File: src/rtl/self_eb_data.sv
// Two-entry elastic buffer (main + skid) with valid/stop handshake on both sides,
// registered outputs, and a saturating back-pressure cycle counter.
module self_eb_data #(
  parameter int WIDTH = 8,
  parameter int CNT_W = 16
) (
  input  logic             clk,
  input  logic             reset,
  input  logic             iv_l,
  output logic             is_l,
  input  logic [WIDTH-1:0] id_l,
  output logic             ov_r,
  input  logic             os_r,
  output logic [WIDTH-1:0] od_r,
  output logic [CNT_W-1:0] stall_cnt
);

  // state | meaning
  // EMPTY | no token held, ov_r=0
  // HALF  | one token in main reg (od_r)
  // FULL  | main and skid both hold tokens, is_l=1
  typedef enum logic [1:0] {
    EMPTY = 2'd0,
    HALF  = 2'd1,
    FULL  = 2'd2
  } state_t;

  state_t           state;
  state_t           state_nxt;
  logic [WIDTH-1:0] skid;
  logic             in_x;
  logic             out_x;

  assign in_x  = iv_l & ~is_l;
  assign out_x = ov_r & ~os_r;

  always_comb begin
    state_nxt = state;
    case (state)
      EMPTY: if (in_x) state_nxt = HALF;
      HALF: begin
        if (in_x && !out_x)      state_nxt = FULL;
        else if (!in_x && out_x) state_nxt = EMPTY;
      end
      FULL:  if (out_x) state_nxt = HALF;
      default: state_nxt = EMPTY;
    endcase
  end

  // Handshake outputs are registered from the next state so no stop path is combinational.
  always_ff @(posedge clk or negedge reset) begin
    if (!reset) begin
      state <= EMPTY;
      ov_r  <= 1'b0;
      is_l  <= 1'b0;
      od_r  <= '0;
      skid  <= '0;
    end else begin
      state <= state_nxt;
      ov_r  <= (state_nxt != EMPTY);
      is_l  <= (state_nxt == FULL);
      case (state)
        EMPTY: if (in_x) od_r <= id_l;
        HALF: begin
          if (in_x && out_x)       od_r <= id_l;
          else if (in_x && !out_x) skid <= id_l;
        end
        FULL:  if (out_x) od_r <= skid;
        default: ;
      endcase
    end
  end

  always_ff @(posedge clk or negedge reset) begin
    if (!reset) begin
      stall_cnt <= '0;
    end else if (ov_r && os_r && (stall_cnt != {CNT_W{1'b1}})) begin
      stall_cnt <= stall_cnt + CNT_W'(1);
    end
  end

endmodule
File: config.mk
export PLATFORM = ihp-sg13g2
export DESIGN_NAME = self_eb_data
export DESIGN_NICKNAME = d
export VERILOG_FILES = /design/src/rtl/self_eb_data.sv
export SDC_FILE = /design/constraint.sdc
export NUM_CORES = 1
export LEC_CHECK = 0
export BUFFER_PORTS_ARGS = -buffer_cell sg13g2_buf_2
export CAP_MARGIN = 10
export CORE_MARGIN = 25
export CORE_UTILIZATION = 47
export CTS_CLUSTER_DIAMETER = 100
export DETAILED_ROUTE_END_ITERATION = 10
export GPL_TIMING_DRIVEN = 0
export PLACE_DENSITY = 0.73
export SYNTH_ARGS = -nofsm -noshare
export SYNTH_HDL_FRONTEND = slang
export SYNTH_SLANG_ARGS = --single-unit
File: constraint.sdc
create_clock -name clk -period 1.6 [get_ports clk]
set_clock_uncertainty 0.05 [all_clocks]
set_input_delay 0.24 -clock clk [delete_from_list [all_inputs] [get_ports clk]]
set_output_delay 0.24 -clock clk [all_outputs]
set_load 0.02 [all_outputs]
==> metrics, run 1 <==
status=finished, final reports clean; antenna violations before repair=0; Die Span Y=128 um; first-pass GRT wire length=8060 um; Clock Latency Late Sink=220 ps; Seq/Total Area, Yosys=59.2%; crit end category=flop; measured slew at the worst slew-check pin=326 ps; Worst path slowest cell=nand4_1; CTS tree=done; Max H-tree Level=3; share of the synthesized area in the top cell type=59.2%; Synth Instances=133; gpl congestion=0.507; placed wire-length estimate=4080 um; #FFs+latches synth=35; RSZ-0062 raised after global routing=no; Final TNS setup=0 ps; mapped cell area=2890 sq um; maximum clock frequency=744 MHz; Metal2 wire length=3210 um; # DRC=0; Synth cell types=25; Antenna diodes=0; drt total wl=5340 um; Layout fillers=315; max-fanout violation count=0; Avg WL per Cell=27.9 um; commonest non-fill, non-tap cell in the layout=buf_2; CTS buffer count=9; Required @ worst endpoint=1630 ps; startpoint type of the worst setup path=flop; core area=5880 sq um; critical path data arrival time=1380 ps; number of global-route vias before repair=1174; fin crit share=84.0%; post-DR vias/cell=6.04; CTS Root Buffer Type=buf_4; Synth warnings=1; GRT overflow=0; number of DRC markers in iteration 0=81; Starting Density=49.2%; CP max FO=5; syn_area_per_cell=21.8 sq um; Synth-to-Final Area Change=18.8%; drt first pass iters=4; Largest stage delay, worst path=320 ps; commonest non-fill, non-tap cells in the layout=buf_2, dfrbpq_1, mux2_1, buf_1, buf_4; power density cells=879 nW/um^2; share of cells above drive strength 1=25.7%; area leader, netlist=dfrbpq_1; die area=16500 sq um; Hold Buf Count CTS=0; Slew Limit Fails=0; Final Hold Viols=0; fin nets=200; io pins=38; via count=1153; Post-Syn Nets=145; tap cells=0; Post-CTS Setup Repair Bufs=0; Rows=20; final setup fails=0; final non-filler cell area=3440 sq um; Longest Clk Path Bufs=2; Design Power=3.02 mW; routed wl Metal4=59 um; max_slew headroom=87.0%; cell-by-cell trace of the critical path=nand4_1 -> nor3_2 -> nand4_1 -> a21oi_1; VDD IR-drop max=0.00711 V; Hold WS=151 ps; Buffers on Ports=37; largest net degree at the start of global routing=9; PostCTS Resize Cnt=0; width of the die=128 um; critical path start-end classification=reg2reg; Sink Count=35; Leak=172 nW; critical path's most frequent cell=nand4_1; post-route ant nets=0; gr usage total=4.72%; Metal3 wire len=2070 um; max-cap violations=0; Clk pin slew, worst setup/hold paths=40 ps; Tmin final=1340 ps; largest cells by area after synthesis=dfrbpq_1, mux2_1, a21oi_1, nand4_1, nand2_1; DP Area=3280 sq um; Hold Path Class=in2async
sequential cells by signal, indices dropped and copies added (netlist names):
| signal | flops |
|---|---|
| skid | 8 |
| is_l | 1 |
| stall_cnt | 16 |
| ov_r | 1 |
| state | 1 |
| od_r | 8 |
metal layers:
layer | global-route usage (%) | share of wire [%] | vias up
Metal1 | - | - | 619
Metal2 | 13.2 | 60 | 524
Metal3 | 6.45 | 39 | 10
Metal4 | 0 | 1.1 | 0
Metal5 | 0 | 0 | -
report_power, final:
group | internal (mW) | total (mW) | switching (mW)
Sequential | 1.63 | 1.80 | 0.162
Combinational | 0.416 | 0.806 | 0.390
Clock | 0.215 | 0.421 | 0.205
synthesized netlist by cell type:
master    count
dfrbpq_1     35
mux2_1       25
a21oi_1       9
nand2_1       7
nand4_1       7
nor2_1        5
buf_1         4
nor2b_1       4
nor4_1        4
a21o_1        3
and2_1        3
inv_1         3
nand3_1       3
xnor2_1       3
xor2_1        3
a22oi_1       2
and3_1        2
nor3_2        2
o21ai_1       2
or2_1         2
and4_1        1
buf_4         1
nand2b_1      1
nand3b_1      1
nor3_1        1
stage by stage:
stage	cells	worst slack (ps)	util, %
4_1_cts	191	254	58.5
5_1_grt	191	129	58.5
2_1_floorplan	133	430	-
3_3_place_gp	170	309	54.9
6_report	191	257	58.5
3_5_place_dp	177	283	55.8
path summary, 6_finish.rpt:
path	slack, ps	cells after the start	from	end
setup / recovery	260	4	stall_cnt[7]$_DFFE_PN0P_	stall_cnt[0]$_DFFE_PN0P_
max in group asynchronous	800	3	reset	stall_cnt[11]$_DFFE_PN0P_
hold / removal	150	1	reset	stall_cnt[7]$_DFFE_PN0P_
hold reg to reg	250	2	stall_cnt[5]$_DFFE_PN0P_	stall_cnt[5]$_DFFE_PN0P_
setup reg to reg	260	4	stall_cnt[7]$_DFFE_PN0P_	stall_cnt[0]$_DFFE_PN0P_
min in group clk	180	2	id_l[7]	skid[7]$_DFFE_PN0P_
critical path: cells and delay by family (launching register included):
kind	cells	cell delay [ps]
AO/OA/AOI/OAI	1	140
AND/OR/NAND/NOR	3	780
flip-flops	1	240
area by class of cell:
type | count | area [sq um] | share of cell area (%)
Sequential cell | 35 | 1710 | 49.9
Buffer | 5 | 43.5 | 1.27
Timing Repair Buffer | 44 | 386 | 11.2
Multi-Input combinational cell | 90 | 1120 | 32.6
Inverter | 3 | 16.3 | 0.475
Clock buffer | 9 | 131 | 3.80
Clock inverter | 5 | 27.2 | 0.792
cell families after synthesis:
group	share of synthesized area (%)
AND/OR/NAND/NOR	14.5
flip-flops	59.2
multiplexers	15.7
AO/OA/AOI/OAI	5.51
buffers and inverters	2.07
XOR/XNOR	3.01
Note: power is estimated with default switching activity, not from simulation.
==> run 2: changes to the inputs <==
- ABC_AREA: not set -> 1
- PLACE_DENSITY: 0.73 -> 0.75
- clock period: 1.6 -> 1.2 ns (I/O delays scaled with it)
==> run 2 against run 1 <==
  * The flow now finishes with violations (negative setup slack)
  * Flip-flop and latch count did not move
  * Wire length rose by 27%
  * Non-clock buffer count increased by 38
  * First-iteration DRC count increased by 27%
  * Synthesized cell count up 56%
  * Design area up 21%
  * Utilization increased by 6.7 points
  * Cell count up 59%
  * Die area is 4.8% higher
  * Global-route usage up 0.81 points
  * Register-to-register slack got worse by 700 ps
  * Combinational power up 40%
  * Highest routed layer unchanged
==> metrics, run 2 <==
status=finished, violations left; violated checks=negative setup slack; tap cells=0 (unchanged); ys flop type=dfrbpq_1; number of DRC markers in iteration 0=103 (+27%); core area=6400 sq um (+8.9%); Seq/Total Area, Yosys=54.9% (-4.3 points); post-DR vias/cell=5.35 (-11%); Biggest register=stall_cnt; Tmin final=1640 ps (+298 ps); top cells by count, synth=nand2_1, dfrbpq_1, nor2_1; Final Hold Viols=0 (unchanged); width of the die=132 um (+2.4%); VDD IR-drop max=0.0236 V (+230%); CTS buffer count=9 (unchanged); io pins=38 (unchanged); post-route ant nets=0 (unchanged); drt total wl=6790 um (+27%); fin nets=311 (+56%); Post-Syn Nets=220 (+52%); Synth-to-Final Area Change=33.7%; startpoint type of the worst setup path=flop; area leader, netlist=dfrbpq_1; Longest Clk Path Bufs=2 (unchanged); max FFs per register=16 (unchanged); critical path data arrival time=1700 ps (+320 ps); max_slew headroom=89.9% (+2.9 points); gr usage total=5.53% (+0.81 points); die area=17300 sq um (+4.8%); maximum clock frequency=609 MHz (-18%); Rows=21 (+5.0%); RSZ-0062 raised after global routing=yes; largest net degree at the start of global routing=9 (unchanged); Synth warnings=1 (unchanged); Clk pin slew, worst setup/hold paths=40 ps (about the same); #FFs+latches synth=35 (unchanged); Clock Latency Late Sink=230 ps (about the same); Design Power=3.90 mW (+29%); Hold Buf Count CTS=0 (unchanged); CTS tree=done; Max H-tree Level=3 (unchanged); # DRC=0 (unchanged); critical path start-end classification=reg2reg; CP max FO=8 (+3); power density cells=934 nW/um^2 (+6.2%); share of the synthesized area in the top cell type=54.9% (-4.3 points); final non-filler cell area=4170 sq um (+21%); GRT overflow=0 (unchanged); Synth cell types=20 (-20%); largest cells by area after synthesis=dfrbpq_1, nand2_1, nor2_1, a21oi_1, nand3_1; gpl congestion=0.495 (-2.3%); Hold Path Class=in2reg; top flop regs=stall_cnt x16, od_r x8, skid x8; Die Span Y=132 um (+2.4%); Avg WL per Cell=22.3 um (-20%); CTS Root Buffer Type=buf_4; Synth Instances=208 (+56%); drt first pass iters=4 (unchanged); mapped cell area=3120 sq um (+7.9%); number of global-route vias before repair=1636 (+39%); antenna violations before repair=0 (unchanged); Slew Limit Fails=0 (unchanged); Required @ worst endpoint=1260 ps (-370 ps); DP Area=3570 sq um (+9.0%); max-fanout violation count=0 (unchanged); commonest non-fill, non-tap cell in the layout=buf_2; Sink Count=35 (unchanged); Layout fillers=338 (+7.3%); crit end category=flop; syn_area_per_cell=15.0 sq um (-31%); via count=1625 (+41%); Antenna diodes=0 (unchanged); most frequent cell after synthesis=nand2_1; measured slew at the worst slew-check pin=254 ps (-72.0 ps); Leak=162 nW (-5.5%); placed wire-length estimate=4650 um (+14%); Starting Density=48.8% (-0.45 points); fin crit share=137% (+53 points); PnR worst setup slack=-442 ps (-698 ps); first-pass GRT wire length=10500 um (+30%); Buffers on Ports=37 (unchanged); share of cells above drive strength 1=31.6% (+5.9 points); commonest non-fill, non-tap cells in the layout=buf_2, buf_1, dfrbpq_1, nand2_1, inv_1; final setup fails=24 (+24); max-cap violations=0 (unchanged)
run 2: cell count changes after synthesis, moves of 10 or more:
cell and change:
inv_1 +21, nand3_1 +13, nor2_1 +21, mux2_1 -25, a21oi_1 +10, nand2_1 +41
run 2: power by group:
part / switching [mW] / internal [mW] / total, mW
sequential: 0.107 / 2.06 / 2.17
combinational: 0.664 / 0.470 / 1.13
clock: 0.290 / 0.306 / 0.596
total: 1.06 / 2.84 / 3.90
run 2: final cells by class:
type                            instances  area (sq um)  share of cell area [%]
Sequential cell                        35          1720                    41.3
Multi-Input combinational cell        142          1320                    31.5
Timing Repair Buffer                   81           764                    18.3
Clock buffer                           11           145                    3.48
Inverter                               24           132                    3.17
Buffer                                  6          67.1                    1.61
Clock inverter                          5          27.2                   0.652
run 2: through the flow:
stage	setup slack, ps	std cells	hold slack (ps)	util (%)	setup TNS [ps]
floorplan	-326	208	219	-	-4710
global placement	-488	245	230	54.3	-7980
detailed placement	-795	259	235	55.8	-13930
CTS	-439	300	74.1	63.2	-6870
global route	-586	304	66.1	65.2	-10370
finish	-442	304	82.2	65.2	-6830
run 2: cells by family after synthesis:
family          after synthesis  synth area share (%)
buf+inv                      31                  6.10
compound gates               29                  8.43
xor+xnor                      6                  2.79
simple gates                107                  27.8
flops                        35                  54.9
run 2: timing repair:
action,CTS,global route
gates resized for setup,26,24
endpoints found under the setup margin,32,33
setup buffers,31,10
pin swaps,16,14
cloned,0,0
run 2: layer usage:
layer	routed length (um)	part of all wire [%]	vias up	GRT usage (%)
Metal3	2760	41	39	8.10
Metal4	171	2.5	0	0
Metal2	3870	57	709	14.8
Metal1	-	-	877	-
Metal5	0	0	-	0
run 2: worst paths after layout:
path	from	endpoint	slack, ps	depth (start not counted)
setup reg to reg	stall_cnt[0]$_DFFE_PN0P_	stall_cnt[10]$_DFFE_PN0P_	-440	14
hold / removal	id_l[4]	skid[4]$_DFFE_PN0P_	80	3
max in group asynchronous	reset	ov_r$_DFF_PN0_	530	3
setup / recovery	stall_cnt[0]$_DFFE_PN0P_	stall_cnt[10]$_DFFE_PN0P_	-440	14
hold reg to reg	stall_cnt[3]$_DFFE_PN0P_	stall_cnt[3]$_DFFE_PN0P_	240	2
min in group asynchronous	reset	skid[3]$_DFFE_PN0P_	270	2
run 2: critical path, stage by stage (launching register included):
cell,delay (ps)
dfrbpq_2,190
nand2_2,60
nor3_2,100
nand4_1,140
nor3_2,130
nand4_1,140
buf_2,120
nor3_2,90
nand3_1,110
buf_4,110
buf_8,80
nand2_2,40
buf_8,90
nand2_2,50
nand2_2,30
==> run 3: changes to the inputs <==
- SKIP_LAST_GASP: not set -> 1
==> run 3 against run 2 <==
  * The run still ends with negative setup slack unresolved
  * Total power barely moved
  * Count of clock-buffer cells in the layout did not move
  * Design area did not move
  * Worst setup slack barely moved
  * Global-route usage did not move
  * Register-to-register slack barely moved
  * Non-clock buffer count did not move
  * Flip-flop and latch count did not move
  * Utilization did not move
  * Sequential power barely moved
  * Die area did not move
  * Critical path depth did not move
  * Critical endpoint unchanged
  * Largest cell class unchanged
==> metrics, run 3 (synthesis results as in run 2) <==
status=finished, violations left; violated checks=negative setup slack; critical path data arrival time=1700 ps (about the same); multi-input logic area=1320 sq um (unchanged); gr usage total=5.53% (unchanged); sum of buffers and inverters on the critical path=4 (unchanged); critical path start-end classification=reg2reg; Die Span Y=132 um (unchanged); Finished Layout Cells=304 (unchanged); max-fanout violation count=0 (unchanged); Hold Path Class=in2reg; antenna violations before repair=0 (unchanged); Largest stage delay, worst path=190 ps (about the same); commonest non-fill, non-tap cells in the layout=buf_2, buf_1, dfrbpq_1, nand2_1, inv_1; tap cells=0 (unchanged); Net Sw Frac=27.2% (about the same); RSZ-0062 raised after global routing=yes; cell-by-cell trace of the critical path=nand2_2 -> nor3_2 -> nand4_1 -> nor3_2 -> nand4_1 -> buf_2 -> nor3_2 -> nand3_1 -> buf_4 -> buf_8 -> nand2_2 -> buf_8 -> nand2_2 -> nand2_2; sw power=1.06 mW (about the same); first-pass GRT wire length=10500 um (unchanged); Tmin final=1640 ps (+0.186 ps); number of DRC markers in iteration 0=103 (unchanged); VDD IR-drop max=0.0236 V (unchanged); number of global-route vias before repair=1636 (unchanged); Required @ worst endpoint=1260 ps (about the same); measured slew at the worst slew-check pin=254 ps (unchanged); final non-filler cell area=4170 sq um (unchanged); Clk pin slew, worst setup/hold paths=40 ps (about the same); Buffers on Ports=37 (unchanged); CTS Root Buffer Type=buf_4; die area=17300 sq um (unchanged); startpoint type of the worst setup path=flop; Max H-tree Level=3 (unchanged); Biggest register=stall_cnt; maximum clock frequency=609 MHz (about the same); final setup fails=24 (unchanged); Avg WL per Cell=22.3 um (unchanged); Antenna diodes=0 (unchanged); gpl congestion=0.495 (unchanged); Flop pwr share=55.7% (about the same); max-cap violations=0 (unchanged); Sink Count=35 (unchanged); share of cells above drive strength 1=31.6% (unchanged); Rows=21 (unchanged); Hold Buf Count CTS=0 (unchanged); Synth-to-Final Area Change=33.7% (unchanged); core area=6400 sq um (unchanged); combinational share of power=29.1% (about the same); placed wire-length estimate=4650 um (unchanged); Clock Latency Late Sink=230 ps (about the same); post-DR vias/cell=5.35 (unchanged); Layout fillers=338 (unchanged); max_slew headroom=89.9% (unchanged); io pins=38 (unchanged); commonest non-fill, non-tap cell in the layout=buf_2; fin crit share=137% (about the same); Longest Clk Path Bufs=2 (unchanged); Slew Limit Fails=0 (unchanged); Final TNS setup=-6840 ps (-6.13 ps); # DRC=0 (unchanged); GRT overflow=0 (unchanged); max FFs per register=16 (unchanged); Leak=162 nW (unchanged); fin nets=311 (unchanged); Worst path top cell family by delay=simple AND/OR/NAND/NOR gates; sequential cell area=1720 sq um (unchanged); PnR worst setup slack=-442 ps (-0.186 ps); DP Area=3570 sq um (unchanged); Starting Density=48.8% (unchanged); width of the die=132 um (unchanged); largest net degree at the start of global routing=9 (unchanged); CTS tree=done; placed cells=259 (unchanged); drt total wl=6790 um (unchanged); critical path's most frequent cell=nand2_2; Clk pwr share=15.3% (about the same); top flop regs=stall_cnt x16, od_r x8, skid x8; post-route ant nets=0 (unchanged); CTS buffer count=9 (unchanged); crit end category=flop; CP max FO=8 (unchanged); via count=1625 (unchanged); Design Power=3.90 mW (about the same); Final Hold Viols=0 (unchanged); Int Power=2.84 mW (unchanged); drt first pass iters=4 (unchanged); Worst path slowest cell=dfrbpq_2; power density cells=934 nW/um^2 (about the same)
-- run 3: worst paths after layout --
check	end	slack, ps	from	cells past startpoint
setup / recovery	stall_cnt[10]$_DFFE_PN0P_	-440	stall_cnt[0]$_DFFE_PN0P_	14
hold reg to reg	stall_cnt[3]$_DFFE_PN0P_	240	stall_cnt[3]$_DFFE_PN0P_	2
hold / removal	skid[4]$_DFFE_PN0P_	80	id_l[4]	3
min in group asynchronous	skid[3]$_DFFE_PN0P_	270	reset	2
max in group asynchronous	ov_r$_DFF_PN0_	530	reset	3
setup reg to reg	stall_cnt[10]$_DFFE_PN0P_	-440	stall_cnt[0]$_DFFE_PN0P_	14
-- run 3: final cells by class --
cell class,instances,area share [%]
inverters,24,3.17
multi-input cells,142,31.5
repair buffers,81,18.3
clock buffers,11,3.48
plain buffers,6,1.61
flip-flops and latches,35,41.3
clock inverters,5,0.652
-- run 3: repair_timing --
action                                 4_1_cts  5_1_grt
pin swaps                                   16       13
endpoints found under the hold margin        0        0
gates cloned                                 0        0
setup buffers                               31       10
setup endpoints to repair                   32       33
gates resized for setup                     26       24
-- run 3: power by group through the flow --
stage / clock network, mW / registers, mW / logic [mW]
after floorplan: 0 / 2.31 / 0.440
after global placement: 0 / 2.20 / 0.859
after detailed placement: 0 / 2.20 / 0.926
after CTS: 0.607 / 2.17 / 1.05
after global routing: 0.664 / 2.19 / 1.24
final: 0.596 / 2.17 / 1.13
-- run 3: tightest hold or removal path: stages --
cell	delay [ps]
buf_2	60
nor2_1	60
a21oi_1	30
-- run 3: stage by stage --
| step | util [%] | setup WS, ps | hold WS [ps] |
|---|---|---|---|
| final | 65.2 | -442 | 82.2 |
| after detailed placement | 55.8 | -795 | 235 |
| after global routing | 65.2 | -586 | 66.1 |
| after floorplan | - | -326 | 219 |
| after CTS | 63.2 | -439 | 74.1 |
| after global placement | 54.3 | -488 | 230 |
-- run 3: layer usage --
| metal | wire length (um) | vias up | track usage [%] | part of all wire, % |
|---|---|---|---|---|
| Metal5 | 0 | - | 0 | 0 |
| Metal4 | 171 | 0 | 0 | 2.5 |
| Metal3 | 2760 | 39 | 8.10 | 41 |
| Metal2 | 3870 | 709 | 14.8 | 57 |
| Metal1 | - | 877 | - | - |
